## src/rtl/range_pkg.sv

```systemverilog
// Shared definitions for the range-finder front end.
//   DefaultWidth / DefaultDepth : sample width and frame depth, shared with the range finder.
//   feeder_state_t              : range_burst_feeder FSM states.
package range_pkg;

  localparam int unsigned DefaultWidth = 10;
  localparam int unsigned DefaultDepth = 8;

  typedef enum logic [1:0] {
    IDLE  = 2'd0,
    FILL  = 2'd1,
    DROP  = 2'd2,
    BURST = 2'd3
  } feeder_state_t;

endpackage

```

## src/rtl/range_burst_feeder_if.sv

```systemverilog
// Sample-stream interface between the input pins, the feeder and the range finder.
//   in_data/in_valid/in_last/in_ready : upstream valid/ready sample stream.
//   out_data/out_go/out_finish        : burst towards the range finder.
// Modports: master = upstream source and burst sink, slave = the feeder.
interface range_burst_feeder_if
  import range_pkg::*;
#(
  parameter int unsigned WIDTH = DefaultWidth
) ();

  logic [WIDTH-1:0] in_data;
  logic             in_valid;
  logic             in_last;
  logic             in_ready;
  logic [WIDTH-1:0] out_data;
  logic             out_go;
  logic             out_finish;

  modport master (
    output in_data,
    output in_valid,
    output in_last,
    input  in_ready,
    input  out_data,
    input  out_go,
    input  out_finish
  );

  modport slave (
    input  in_data,
    input  in_valid,
    input  in_last,
    output in_ready,
    output out_data,
    output out_go,
    output out_finish
  );

endinterface

```

## src/rtl/range_sample_buf.sv

```systemverilog
// Frame buffer: DEPTH x WIDTH register array.
//   clk_i   : clock
//   clr_i   : synchronous clear of every entry (has priority over the write)
//   we_i    : write enable, waddr_i / wdata_i : write address and data
//   raddr_i : combinational read address, rdata_o : read data
module range_sample_buf #(
  parameter int unsigned WIDTH = 10,
  parameter int unsigned DEPTH = 8
) (
  input  logic                     clk_i,
  input  logic                     clr_i,
  input  logic                     we_i,
  input  logic [$clog2(DEPTH)-1:0] waddr_i,
  input  logic [WIDTH-1:0]         wdata_i,
  input  logic [$clog2(DEPTH)-1:0] raddr_i,
  output logic [WIDTH-1:0]         rdata_o
);

  logic [WIDTH-1:0] mem_q [DEPTH];

  always_ff @(posedge clk_i) begin
    if (clr_i) begin
      mem_q <= '{default: '0};
    end else if (we_i) begin
      mem_q[waddr_i] <= wdata_i;
    end
  end

  assign rdata_o = mem_q[raddr_i];

endmodule

```

## src/rtl/range_burst_feeder.sv

```systemverilog
// Upstream feeder for the range finder. Collects a frame of up to DEPTH samples over a
// valid/ready stream, then replays it as a gap-free burst: out_go with the first sample,
// one sample per cycle, out_finish on the cycle after the last. Oversized frames are
// discarded and flagged with the sticky overflow_err.
//   clock, reset  : single clock, synchronous active-high reset
//   bus (slave)   : in_* sample stream and out_* burst (see range_burst_feeder_if)
//   busy          : a frame is being collected, dropped or replayed
//   overflow_err  : sticky, a frame exceeded DEPTH; cleared by reset only
//   frame_count   : only with RANGE_FEEDER_FRAME_COUNT_EN; completed bursts, wraps at 255
module range_burst_feeder
  import range_pkg::*;
#(
  parameter int unsigned WIDTH = DefaultWidth,
  parameter int unsigned DEPTH = DefaultDepth
) (
  input  logic                 clock,
  input  logic                 reset,
  range_burst_feeder_if.slave  bus,
  output logic                 busy,
  output logic                 overflow_err
`ifdef RANGE_FEEDER_FRAME_COUNT_EN
  ,
  output logic [7:0]           frame_count
`endif
);

  localparam int unsigned AW = $clog2(DEPTH);
  // One extra bit so a full frame of DEPTH samples is representable.
  localparam int unsigned CW = AW + 1;

  feeder_state_t    state_q, state_d;
  logic [CW-1:0]    count_q, count_d;
  logic [CW-1:0]    rptr_q, rptr_d;
  logic [CW-1:0]    rnext;
  logic [WIDTH-1:0] out_data_q, out_data_d;
  logic             out_go_q, out_go_d;
  logic             out_fin_q, out_fin_d;
  logic             in_ready_q, in_ready_d;
  logic             ovf_q, ovf_d;
  logic             accept;

  logic             buf_clr;
  logic             buf_we;
  logic [AW-1:0]    buf_waddr;
  logic [AW-1:0]    buf_raddr;
  logic [WIDTH-1:0] buf_rdata;

  range_sample_buf #(
    .WIDTH (WIDTH),
    .DEPTH (DEPTH)
  ) u_buf (
    .clk_i   (clock),
    .clr_i   (buf_clr),
    .we_i    (buf_we),
    .waddr_i (buf_waddr),
    .wdata_i (bus.in_data),
    .raddr_i (buf_raddr),
    .rdata_o (buf_rdata)
  );

  assign accept = bus.in_valid & in_ready_q;
  assign rnext  = rptr_q + CW'(1);

  always_comb begin
    state_d    = state_q;
    count_d    = count_q;
    rptr_d     = rptr_q;
    out_data_d = '0;
    out_go_d   = 1'b0;
    out_fin_d  = 1'b0;
    ovf_d      = ovf_q;
    buf_clr    = reset;
    buf_we     = 1'b0;
    buf_waddr  = count_q[AW-1:0];
    buf_raddr  = '0;

    unique case (state_q)
      IDLE: begin
        if (accept) begin
          buf_we    = 1'b1;
          buf_waddr = '0;
          count_d   = CW'(1);
          if (bus.in_last) begin
            // Single-sample frame: sample 0 is not in the buffer yet, present it directly.
            state_d    = BURST;
            rptr_d     = '0;
            out_go_d   = 1'b1;
            out_data_d = bus.in_data;
          end else begin
            state_d = FILL;
          end
        end
      end

      FILL: begin
        if (accept) begin
          if (count_q == CW'(DEPTH)) begin
            // Sample DEPTH+1: discard the frame, finish it in DROP unless it ends here.
            ovf_d   = 1'b1;
            buf_clr = 1'b1;
            count_d = '0;
            state_d = bus.in_last ? IDLE : DROP;
          end else begin
            buf_we  = 1'b1;
            count_d = count_q + CW'(1);
            if (bus.in_last) begin
              state_d    = BURST;
              rptr_d     = '0;
              out_go_d   = 1'b1;
              out_data_d = buf_rdata;
            end
          end
        end
      end

      DROP: begin
        if (accept && bus.in_last) begin
          state_d = IDLE;
        end
      end

      BURST: begin
        // rptr_q is the sample on the outputs now; prefetch the next one.
        buf_raddr = rnext[AW-1:0];
        if (rnext < count_q) begin
          out_data_d = buf_rdata;
          rptr_d     = rnext;
        end else if (rnext == count_q) begin
          out_fin_d = 1'b1;
          rptr_d    = rnext;
        end else begin
          state_d = IDLE;
          count_d = '0;
          rptr_d  = '0;
        end
      end

      default: begin
        state_d = IDLE;
      end
    endcase

    in_ready_d = (state_d != BURST);
  end

  always_ff @(posedge clock) begin
    if (reset) begin
      state_q    <= IDLE;
      count_q    <= '0;
      rptr_q     <= '0;
      out_data_q <= '0;
      out_go_q   <= 1'b0;
      out_fin_q  <= 1'b0;
      in_ready_q <= 1'b0;
      ovf_q      <= 1'b0;
    end else begin
      state_q    <= state_d;
      count_q    <= count_d;
      rptr_q     <= rptr_d;
      out_data_q <= out_data_d;
      out_go_q   <= out_go_d;
      out_fin_q  <= out_fin_d;
      in_ready_q <= in_ready_d;
      ovf_q      <= ovf_d;
    end
  end

`ifdef RANGE_FEEDER_FRAME_COUNT_EN
  logic [7:0] frame_count_q;

  always_ff @(posedge clock) begin
    if (reset) begin
      frame_count_q <= '0;
    end else if (out_fin_d) begin
      frame_count_q <= frame_count_q + 8'd1;
    end
  end

  assign frame_count = frame_count_q;
`endif

  assign bus.in_ready   = in_ready_q;
  assign bus.out_data   = out_data_q;
  assign bus.out_go     = out_go_q;
  assign bus.out_finish = out_fin_q;
  assign busy           = (state_q != IDLE);
  assign overflow_err   = ovf_q;

endmodule

```

## src/flat_wrapper.sv

```systemverilog
// flat-port wrapper written by rule: the top's interface ports become plain ports
module range_burst_feeder_flat import range_pkg::*;
#(
  parameter int unsigned WIDTH = DefaultWidth,
  parameter int unsigned DEPTH = DefaultDepth
)
  (clock, reset, busy, overflow_err, bus_in_data, bus_in_valid, bus_in_last, bus_in_ready, bus_out_data, bus_out_go, bus_out_finish);
  range_burst_feeder_if #(.WIDTH(WIDTH)) bus_i ();
  input  logic clock;
  input  logic reset;
  output logic busy;
  output logic overflow_err;
  input wire logic [$bits(bus_i.in_data)-1:0] bus_in_data;
  input wire logic [$bits(bus_i.in_valid)-1:0] bus_in_valid;
  input wire logic [$bits(bus_i.in_last)-1:0] bus_in_last;
  output wire logic [$bits(bus_i.in_ready)-1:0] bus_in_ready;
  output wire logic [$bits(bus_i.out_data)-1:0] bus_out_data;
  output wire logic [$bits(bus_i.out_go)-1:0] bus_out_go;
  output wire logic [$bits(bus_i.out_finish)-1:0] bus_out_finish;
  assign bus_i.in_data = bus_in_data;
  assign bus_i.in_valid = bus_in_valid;
  assign bus_i.in_last = bus_in_last;
  assign bus_in_ready = bus_i.in_ready;
  assign bus_out_data = bus_i.out_data;
  assign bus_out_go = bus_i.out_go;
  assign bus_out_finish = bus_i.out_finish;
  range_burst_feeder #(.WIDTH(WIDTH), .DEPTH(DEPTH)) u_core (.clock(clock), .reset(reset), .bus(bus_i), .busy(busy), .overflow_err(overflow_err));
endmodule
```

## config.mk

```make
export PLATFORM = ihp-sg13g2
export DESIGN_NAME = range_burst_feeder_flat
export DESIGN_NICKNAME = d
export VERILOG_FILES = /design/src/rtl/range_pkg.sv /design/src/rtl/range_burst_feeder_if.sv /design/src/rtl/range_sample_buf.sv /design/src/rtl/range_burst_feeder.sv /design/src/flat_wrapper.sv
export SDC_FILE = /design/constraint.sdc
export NUM_CORES = 1
export LEC_CHECK = 0
export BUFFER_PORTS_ARGS = -buffer_cell sg13g2_buf_2
export CAP_MARGIN = 20
export CORE_MARGIN = 17
export CORE_UTILIZATION = 45
export CTS_BUF_LIST = sg13g2_buf_2 sg13g2_buf_4 sg13g2_buf_8
export DETAILED_ROUTE_END_ITERATION = 16
export GPL_TIMING_DRIVEN = 0
export SYNTH_ARGS = -nofsm -noshare
export SYNTH_HDL_FRONTEND = slang
export SYNTH_SLANG_ARGS = --single-unit
```

## constraint.sdc

```tcl
create_clock -name clock -period 1.7 [get_ports clock]
set_input_delay 0.51 -clock clock [delete_from_list [all_inputs] [get_ports clock]]
set_output_delay 0.51 -clock clock [all_outputs]
set_load 0.005 [all_outputs]
```

==> impl_results.html, run 1 <==
<table>
<tr><th>Metric</th><th>Value</th></tr>
<tr><th colspan="2">Outcome</th></tr>
<tr><td>Run status</td><td>finished with violations</td></tr>
<tr><td>Violated checks</td><td>fanout limit</td></tr>
<tr><th colspan="2">Timing</th></tr>
<tr><td>Final period demand of the worst path</td><td>1.61 ns</td></tr>
<tr><td>Pin slew with the least headroom to its limit</td><td>0.284 ns</td></tr>
<tr><td>Pins over their fanout limit</td><td>1</td></tr>
<tr><td>Setup violations, final</td><td>0</td></tr>
<tr><td>Final hold vios</td><td>0</td></tr>
<tr><td>Headroom to the max-slew limit</td><td>88.7%</td></tr>
<tr><td>Worst Skew</td><td>0.00464 ns</td></tr>
<tr><td>Setup repair after global routing missed its margin</td><td>false</td></tr>
<tr><td>Achievable clock frequency</td><td>0.621 GHz</td></tr>
<tr><td>Worst setup slack after layout</td><td>0.0904 ns</td></tr>
<tr><td>Final critical-path share of the clock period</td><td>94.7%</td></tr>
<tr><td>Final count of pins violating max slew</td><td>0</td></tr>
<tr><th colspan="2">Logic synthesis</th></tr>
<tr><td>Mapped cell area</td><td>10500 µm²</td></tr>
<tr><td>Xor and xnor area share after synthesis</td><td>0.833%</td></tr>
<tr><td>Post-Syn Instances</td><td>675</td></tr>
<tr><td>Compound-cell area share of the yosys netlist</td><td>14.3%</td></tr>
<tr><td>Area fraction in and, or, nand and nor cells after synthesis</td><td>22.5%</td></tr>
<tr><td>Total of flip-flops plus latches after synthesis</td><td>104</td></tr>
<tr><td>Syn avg cell area</td><td>15.5 µm²</td></tr>
<tr><td>Sequential fraction of the synthesis area</td><td>48.7%</td></tr>
<tr><td>Top_reg_cell synth</td><td>sg13g2_dfrbpq_1</td></tr>
<tr><td>Main combinational cell family by area after synthesis</td><td>simple AND/OR/NAND/NOR gates</td></tr>
<tr><td>Number of different library cells in the post-synthesis netlist</td><td>32</td></tr>
<tr><td>Mux contribution to synthesized area</td><td>6.35%</td></tr>
<tr><td>Number of warnings reported in the yosys synthesis log</td><td>1</td></tr>
<tr><th colspan="2">Floorplanning</th></tr>
<tr><td>Io pins</td><td>29</td></tr>
<tr><td>Core Box Area</td><td>22400 µm²</td></tr>
<tr><td>Site Rows</td><td>39</td></tr>
<tr><td>Inserted tap cell count</td><td>0</td></tr>
<tr><td>Die Footprint</td><td>34800 µm²</td></tr>
<tr><td>Die height</td><td>186 µm</td></tr>
<tr><td>Die X</td><td>186 µm</td></tr>
<tr><td>Initial core utilization</td><td>46.6%</td></tr>
<tr><th colspan="2">Route</th></tr>
<tr><td>Via count of the routed design</td><td>5175</td></tr>
<tr><td>Starting DRT DRC Count</td><td>303</td></tr>
<tr><td>Routed wire length per instance</td><td>27.4 µm</td></tr>
<tr><td>Remaining antenna violation count after routing</td><td>0</td></tr>
<tr><td>Drt via density</td><td>5.87</td></tr>
<tr><td>First-pass iteration count of the detailed router</td><td>5</td></tr>
<tr><td>Routed wire length</td><td>24200 µm</td></tr>
<tr><td>Drc violations</td><td>0</td></tr>
<tr><th colspan="2">Placed design</th></tr>
<tr><td>Number of placed cells counting well taps</td><td>853</td></tr>
<tr><td>Pre-CTS setup slack</td><td>-0.476 ns</td></tr>
<tr><td>Number of buffers added on ports</td><td>18</td></tr>
<tr><td>Placed wire-length estimate</td><td>19200 µm</td></tr>
<tr><td>Final weighted congestion in routability-driven placement</td><td>0.451</td></tr>
<tr><th colspan="2">Global routing</th></tr>
<tr><td>Antenna violations before repair</td><td>0</td></tr>
<tr><td>First-pass GRT wire length</td><td>36700 µm</td></tr>
<tr><td>Residual overflow from global routing</td><td>0</td></tr>
<tr><td>Number of global-route vias before repair</td><td>5221</td></tr>
<tr><td>Largest net degree at the start of global routing</td><td>17</td></tr>
<tr><td>Total routing resource utilization after global routing</td><td>9.58%</td></tr>
<tr><th colspan="2">Finish</th></tr>
<tr><td>Most common library cell in the layout ignoring fill and taps</td><td>sg13g2_nand2_1</td></tr>
<tr><td>Final Net Count</td><td>890</td></tr>
<tr><td>Fraction of layout cells with a size suffix above 1</td><td>10.8%</td></tr>
<tr><td>Number of diodes added for antenna fixing</td><td>0</td></tr>
<tr><td>Non-filler instance count after layout</td><td>882</td></tr>
<tr><td>Most frequent cells in the layout</td><td>163 x sg13g2_nand2_1, 104 x sg13g2_dfrbpq_1, 104 x sg13g2_tiehi</td></tr>
<tr><td>Area grow syn2layout</td><td>18.5%</td></tr>
<tr><th colspan="2">CTS</th></tr>
<tr><td>Deepest clock path buffer count</td><td>2</td></tr>
<tr><td>Clk Latency, worst-skew pair</td><td>0.24 ns</td></tr>
<tr><td>Clock root cell</td><td>sg13g2_buf_8</td></tr>
<tr><td>Number of buffers created by CTS</td><td>17</td></tr>
<tr><td>CTS tree</td><td>done</td></tr>
<tr><td>Count of hold-fix buffers inserted at cts</td><td>0</td></tr>
<tr><td>H-tree depth</td><td>4</td></tr>
<tr><td>Clk sinks</td><td>104</td></tr>
<tr><td>Clock transition at path regs</td><td>0.03 ns</td></tr>
<tr><th colspan="2">Hold path</th></tr>
<tr><td>Worst hold-check path type</td><td>register to register</td></tr>
<tr><th colspan="2">Worst setup path</th></tr>
<tr><td>CP Capture Type</td><td>register</td></tr>
<tr><td>Largest fanout on the critical path</td><td>8</td></tr>
<tr><td>Worst path arrival time</td><td>1.72 ns</td></tr>
<tr><td>Data required time of the critical path</td><td>1.81 ns</td></tr>
<tr><td>Worst setup path category</td><td>register to register</td></tr>
<tr><td>Startpoint kind of the worst setup timing path</td><td>register</td></tr>
<tr><th colspan="2">Power</th></tr>
<tr><td>Overall power consumption</td><td>0.00497 W</td></tr>
<tr><td>Pwr/cell area</td><td>401 nW/µm²</td></tr>
<tr><td>Worst supply voltage drop on vdd</td><td>4020 µV</td></tr>
<tr><td>Leakage power total</td><td>674 nW</td></tr>
<tr><th colspan="2">Flow run</th></tr>
<tr><td>Count of maximum capacitance violations</td><td>0</td></tr>
</table>
[timing repair]
item / CTS / global route
cloned: 0 / 0
gates resized for setup: 14 / 22
endpoints found under the setup margin: 56 / 71
setup buffers: 0 / 4
pin swaps: 0 / 6
hold endpoints to repair: 0 / 0
[worst max-delay path, cell delays in order (launching register included)]
cell,delay [ns]
sg13g2_dfrbpq_1,0.19
sg13g2_buf_8,0.08
sg13g2_buf_4,0.11
sg13g2_nand3_1,0.16
sg13g2_nand3b_1,0.08
sg13g2_nand4_1,0.17
sg13g2_and2_1,0.12
sg13g2_buf_4,0.08
sg13g2_buf_1,0.16
sg13g2_o21ai_1,0.18
sg13g2_and3_1,0.16
[where the power goes]
group | internal, W | switching [W] | total, W
Sequential | 0.00334 | 0.00000885 | 0.00335
Combinational | 0.0000930 | 0.000182 | 0.000275
Clock | 0.000744 | 0.000606 | 0.00135
[stage by stage]
step / utilization, % / area [µm²] / hold slack, ns / TNS (ns)
after global routing: 55.2 / 12400 / 0.303 / 0
after floorplan: - / 11200 / 0.269 / 0
after CTS: 54.7 / 12300 / 0.295 / 0
after detailed placement: 52.5 / 11800 / 0.286 / -17.38
after global placement: 50.7 / 11400 / 0.280 / -0.0493
final: 55.2 / 12400 / 0.287 / 0
[final cells by class]
| type | instances | area [µm²] |
|---|---|---|
| Fill cell | 1292 | 10000 |
| Sequential cell | 104 | 5090 |
| Multi-Input combinational cell | 483 | 4620 |
| Buffer | 63 | 626 |
| Clock buffer | 17 | 401 |
| Clock inverter | 8 | 43.5 |
| Inverter | 24 | 131 |
| Tie cell | 104 | 755 |
| Timing Repair Buffer | 79 | 715 |
[flip-flops by register name, summed over array words and instances, names as in the netlist]
| register | cells |
|---|---|
| u_core.bus.out_data | 10 |
| u_core.overflow_err | 1 |
| u_core.u_buf.mem_q | 80 |
| u_core.bus.out_finish | 1 |
| u_core.rptr_q | 4 |
| u_core.state_q | 2 |
| u_core.bus.in_ready | 1 |
| u_core.count_q | 4 |
| u_core.bus.out_go | 1 |
[kinds of logic (layout without fill, tap and decap cells)]
kind of cell	Yosys count	after routing
and+or+nand+nor	292	292
buffers and inverters	87	191
other	1	104
xor gates and xnor gates	6	6
muxes	30	30
AOI/OAI and AO/OA	155	155
DFF	104	104
[path summary, 6_finish.rpt]
| kind | startpoint | to | slack, ns | cells past startpoint |
|---|---|---|---|---|
| setup / recovery | u_core.rptr_q[0]$_SDFFE_PP0P_ | u_core.bus.in_ready$_SDFF_PP0_ | 0.09 | 10 |
| hold / removal | u_core.overflow_err$_SDFFE_PP0P_ | u_core.overflow_err$_SDFFE_PP0P_ | 0.29 | 2 |
| setup reg to reg | u_core.rptr_q[0]$_SDFFE_PP0P_ | u_core.bus.in_ready$_SDFF_PP0_ | 0.09 | 10 |
| hold reg to reg | u_core.overflow_err$_SDFFE_PP0P_ | u_core.overflow_err$_SDFFE_PP0P_ | 0.29 | 2 |
[synthesized netlist by cell type (14+ instances only)]
cell type	n	area (µm²)
sg13g2_nand2_1	163	1180
sg13g2_dfrbpq_1	104	5090
sg13g2_a21oi_1	94	853
sg13g2_nand2b_1	42	381
sg13g2_buf_1	33	240
sg13g2_o21ai_1	29	263
sg13g2_nor2_1	25	181
sg13g2_inv_1	24	131
sg13g2_mux2_1	24	435
sg13g2_a22oi_1	20	217
sg13g2_buf_2	20	181
sg13g2_and2_1	14	127
[metal layers]
metal	GRT usage [%]	routed length (µm)	up-vias
Metal5	0	0	-
Metal4	0.180	737	0
Metal3	16.2	11400	152
Metal2	22.5	12000	2389
Metal1	-	-	2634
Power figures use the tool's default switching activity.
==> run 2: changes to the inputs <==
--- a/config.mk
+++ b/config.mk
@@ -12,6 +12,7 @@
 export CTS_BUF_LIST = sg13g2_buf_2 sg13g2_buf_4 sg13g2_buf_8
 export DETAILED_ROUTE_END_ITERATION = 16
 export GPL_TIMING_DRIVEN = 0
+export PLACE_DENSITY = 0.66
 export SYNTH_ARGS = -nofsm -noshare
 export SYNTH_HDL_FRONTEND = slang
 export SYNTH_SLANG_ARGS = --single-unit
==> constraint.sdc (replaced) <==
create_clock -name clock -period 1.3 [get_ports clock]
set_input_delay 0.39 -clock clock [delete_from_list [all_inputs] [get_ports clock]]
set_output_delay 0.39 -clock clock [all_outputs]
set_load 0.005 [all_outputs]
==> run 2 against run 1 <==
The flow finishes with violations (fanout limit, setup timing); cell count up 6.0%; critical path depth down 1; via count up 8.6%; combinational power up 91%; power up 34%; non-clock buffer count up 53; worst hold slack worse by 0.0010 ns; clock power up 32%; core utilization up 8.1 points; first-iteration DRC count up 22%; largest power group unchanged.
==> impl_results.html, run 2 (synthesis results as in run 1) <==
<table>
<tr><th>Metric</th><th>Value</th></tr>
<tr><th colspan="2">Global routing</th></tr>
<tr><td>Total routing resource utilization after global routing</td><td>10.0% (+0.42 points)</td></tr>
<tr><td>Largest net degree at the start of global routing</td><td>17 (unchanged)</td></tr>
<tr><td>First-pass GRT wire length</td><td>38500 µm (+4.8%)</td></tr>
<tr><td>Antenna violations before repair</td><td>0 (unchanged)</td></tr>
<tr><td>Residual overflow from global routing</td><td>0 (unchanged)</td></tr>
<tr><td>Number of global-route vias before repair</td><td>5371 (+2.9%)</td></tr>
<tr><th colspan="2">Hold path</th></tr>
<tr><td>Worst hold-check path type</td><td>register to register</td></tr>
<tr><td>Worst hold path endpoint</td><td>u_core.overflow_err$_SDFFE_PP0P_</td></tr>
<tr><td>Source of the worst hold timing path</td><td>u_core.overflow_err$_SDFFE_PP0P_</td></tr>
<tr><td>Hold Path Cell Cnt</td><td>2 (unchanged)</td></tr>
<tr><th colspan="2">CTS</th></tr>
<tr><td>Clk Latency, worst-skew pair</td><td>0.24 ns (about the same)</td></tr>
<tr><td>Clock root cell</td><td>sg13g2_buf_8</td></tr>
<tr><td>CTS tree</td><td>done</td></tr>
<tr><td>Number of buffers created by CTS</td><td>17 (unchanged)</td></tr>
<tr><td>Clock transition at path regs</td><td>0.03 ns (about the same)</td></tr>
<tr><td>Count of hold-fix buffers inserted at cts</td><td>0 (unchanged)</td></tr>
<tr><td>Clk sinks</td><td>104 (unchanged)</td></tr>
<tr><td>Deepest clock path buffer count</td><td>2 (unchanged)</td></tr>
<tr><td>H-tree depth</td><td>4 (unchanged)</td></tr>
<tr><th colspan="2">Timing</th></tr>
<tr><td>Setup repair after global routing missed its margin</td><td>true</td></tr>
<tr><td>Achievable clock frequency</td><td>0.661 GHz (+6.4%)</td></tr>
<tr><td>Final period demand of the worst path</td><td>1.51 ns (-0.0966 ns)</td></tr>
<tr><td>Final critical-path share of the clock period</td><td>116% (+22 points)</td></tr>
<tr><td>Setup violations, final</td><td>29 (+29)</td></tr>
<tr><td>Setup Total Neg Slack</td><td>-3.25 ns (-3.25 ns)</td></tr>
<tr><td>Pin slew with the least headroom to its limit</td><td>0.271 ns (-0.0125 ns)</td></tr>
<tr><td>Worst Skew</td><td>0.00471 ns (+0.0000678 ns)</td></tr>
<tr><td>Final hold vios</td><td>0 (unchanged)</td></tr>
<tr><td>Worst setup slack after layout</td><td>-0.213 ns (-0.303 ns)</td></tr>
<tr><td>Pins over their fanout limit</td><td>1 (unchanged)</td></tr>
<tr><td>Headroom to the max-slew limit</td><td>89.2% (+0.50 points)</td></tr>
<tr><td>Final count of pins violating max slew</td><td>0 (unchanged)</td></tr>
<tr><th colspan="2">Finish</th></tr>
<tr><td>Fraction of layout cells with a size suffix above 1</td><td>23.7% (+13 points)</td></tr>
<tr><td>Largest reg by FF count</td><td>u_core.u_buf.mem_q</td></tr>
<tr><td>Flip-flop count of the largest register, all copies and words added</td><td>80 (unchanged)</td></tr>
<tr><td>Most common library cell in the layout ignoring fill and taps</td><td>sg13g2_nand2_1</td></tr>
<tr><td>Number of inserted filler cells in the final layout</td><td>1115 (-14%)</td></tr>
<tr><td>Final Net Count</td><td>943 (+6.0%)</td></tr>
<tr><td>Area grow syn2layout</td><td>35.9%</td></tr>
<tr><td>Layout Utilization</td><td>63.4% (+8.1 points)</td></tr>
<tr><td>Most frequent cells in the layout</td><td>137 x sg13g2_nand2_1, 104 x sg13g2_tiehi, 99 x sg13g2_dfrbpq_1</td></tr>
<tr><td>Number of diodes added for antenna fixing</td><td>0 (unchanged)</td></tr>
<tr><th colspan="2">Route</th></tr>
<tr><td>First-pass iteration count of the detailed router</td><td>4 (-1)</td></tr>
<tr><td>Remaining antenna violation count after routing</td><td>0 (unchanged)</td></tr>
<tr><td>Via count of the routed design</td><td>5619 (+8.6%)</td></tr>
<tr><td>Drt via density</td><td>6.01 (+2.4%)</td></tr>
<tr><td>Routed wire length per instance</td><td>28.5 µm (+4.1%)</td></tr>
<tr><td>Drc violations</td><td>0 (unchanged)</td></tr>
<tr><td>Starting DRT DRC Count</td><td>371 (+22%)</td></tr>
<tr><td>Routed wire length</td><td>26700 µm (+10%)</td></tr>
<tr><th colspan="2">Worst setup path</th></tr>
<tr><td>R2r startpoint</td><td>u_core.rptr_q[2]$_SDFFE_PP0P_</td></tr>
<tr><td>Worst path arrival time</td><td>1.59 ns (-0.13 ns)</td></tr>
<tr><td>CP Capture Type</td><td>register</td></tr>
<tr><td>Worst path cell trace</td><td>buf_8 -&gt; buf_8 -&gt; xnor2_1 -&gt; buf_1 -&gt; a221oi_1 -&gt; or2_1 -&gt; nand3_1 -&gt; buf_1 -&gt; a221oi_1</td></tr>
<tr><td>Startpoint kind of the worst setup timing path</td><td>register</td></tr>
<tr><td>Data required time of the critical path</td><td>1.38 ns (-0.43 ns)</td></tr>
<tr><td>Critical R2R Capture</td><td>u_core.bus.out_data[5]$_SDFF_PP0_</td></tr>
<tr><td>Worst setup path category</td><td>register to register</td></tr>
<tr><td>Largest fanout on the critical path</td><td>8 (unchanged)</td></tr>
<tr><td>Worst-case register-to-register setup slack</td><td>-0.21 ns (-0.30 ns)</td></tr>
<tr><td>Maximum single-stage delay on the critical path</td><td>0.21 ns (+0.02 ns)</td></tr>
<tr><td>Cell with the biggest individual delay on the critical path</td><td>sg13g2_dfrbpq_1</td></tr>
<tr><td>Register-to-Register Path Depth</td><td>9 (-1)</td></tr>
<tr><th colspan="2">Power</th></tr>
<tr><td>Overall power consumption</td><td>0.00669 W (+34%)</td></tr>
<tr><td>Worst supply voltage drop on vdd</td><td>11400 µV (+180%)</td></tr>
<tr><td>Pwr/cell area</td><td>471 nW/µm² (+17%)</td></tr>
<tr><td>Leakage power total</td><td>618 nW (-8.3%)</td></tr>
<tr><th colspan="2">Floorplanning</th></tr>
<tr><td>Site Rows</td><td>39 (unchanged)</td></tr>
<tr><td>Io pins</td><td>29 (unchanged)</td></tr>
<tr><td>Die Footprint</td><td>34800 µm² (unchanged)</td></tr>
<tr><td>Initial core utilization</td><td>46.6% (unchanged)</td></tr>
<tr><td>Core Box Area</td><td>22400 µm² (unchanged)</td></tr>
<tr><td>Inserted tap cell count</td><td>0 (unchanged)</td></tr>
<tr><td>Die height</td><td>186 µm (unchanged)</td></tr>
<tr><td>Die X</td><td>186 µm (unchanged)</td></tr>
<tr><th colspan="2">Outcome</th></tr>
<tr><td>Run status</td><td>finished with violations</td></tr>
<tr><td>Violated checks</td><td>fanout limit, setup timing</td></tr>
<tr><th colspan="2">Placed design</th></tr>
<tr><td>Placed wire-length estimate</td><td>19500 µm (+1.5%)</td></tr>
<tr><td>Final weighted congestion in routability-driven placement</td><td>0.453 (+0.51%)</td></tr>
<tr><td>Number of buffers added on ports</td><td>18 (unchanged)</td></tr>
<tr><td>Pre-CTS setup slack</td><td>-0.866 ns (-0.390 ns)</td></tr>
<tr><th colspan="2">Flow run</th></tr>
<tr><td>Count of maximum capacitance violations</td><td>0 (unchanged)</td></tr>
</table>
==> run 2: cell count changes in the layout (fill, tap and decap cells not counted), moves of 7 or more <==
cell            previous run  this run
sg13g2_buf_8              23        47
sg13g2_nand2_2             2        28
sg13g2_a21oi_2             0        33
sg13g2_buf_4              11        18
sg13g2_nand2_1           163       137
sg13g2_a21oi_1            94        61
sg13g2_buf_16              1        18
==> run 2: metal layers <==
metal,GRT usage [%],routed length [µm],vias up
Metal1,-,-,2754
Metal2,24.3,13300,2597
Metal3,16.4,11700,268
Metal4,0.0901,1730,0
Metal5,0,0,-
==> run 2: how the worst max path moves through the flow <==
stage	from	to	slack, ns	depth (start not counted)
floorplan	bus_in_valid	u_core.u_buf.mem_q[40]$_SDFFE_PP0P_	0.05	8
global placement	bus_in_valid	u_core.bus.out_data[0]$_SDFF_PP0_	-0.28	8
detailed placement	u_core.state_q[1]$_SDFF_PP0_	u_core.bus.out_data[1]$_SDFF_PP0_	-0.87	13
CTS	u_core.rptr_q[0]$_SDFFE_PP0P_	u_core.bus.out_data[7]$_SDFF_PP0_	-0.17	9
global route	u_core.rptr_q[0]$_SDFFE_PP0P_	u_core.bus.out_data[7]$_SDFF_PP0_	-0.31	8
finish	u_core.rptr_q[2]$_SDFFE_PP0P_	u_core.bus.out_data[5]$_SDFF_PP0_	-0.21	9
==> run 2: final cells by class <==
| type | count | area, µm² | area share [%] |
|---|---|---|---|
| Buffer | 54 | 802 | 5.64 |
| Clock buffer | 17 | 401 | 2.82 |
| Tie cell | 104 | 755 | 5.31 |
| Sequential cell | 104 | 5100 | 35.9 |
| Clock inverter | 8 | 43.5 | 0.306 |
| Inverter | 24 | 132 | 0.932 |
| Timing Repair Buffer | 141 | 2020 | 14.2 |
| Multi-Input combinational cell | 483 | 4960 | 34.9 |
==> run 2: stage by stage <==
step / instances / hold WS, ns / cell area, µm²
floorplan: 778 / 0.269 / 11200
global placement: 796 / 0.278 / 11400
detailed placement: 853 / 0.282 / 11800
CTS: 901 / 0.291 / 13000
global route: 935 / 0.307 / 14200
finish: 935 / 0.286 / 14200
==> run 2: timing repair <==
| action | CTS | global route |
|---|---|---|
| gates resized for setup | 128 | 138 |
| cloned | 0 | 0 |
| setup endpoints to repair | 103 | 93 |
| pin swaps | 45 | 45 |
| setup buffers | 28 | 39 |
| endpoints found under the hold margin | 0 | 0 |
==> run 2: power breakdown <==
group | switching (W) | internal [W]
Clock | 0.000811 | 0.000973
Sequential | 0.0000120 | 0.00437
Combinational | 0.000280 | 0.000244
Total | 0.00110 | 0.00558
==> run 2: worst max-delay path: cells and delay by family, from the launching register on <==
kind                      cells  cell delay [ns]
buffers and inverters         4             0.38
AOI/OAI and AO/OA             2             0.34
and+or+nand+nor               2             0.29
DFF                           1             0.21
xor gates and xnor gates      1             0.13
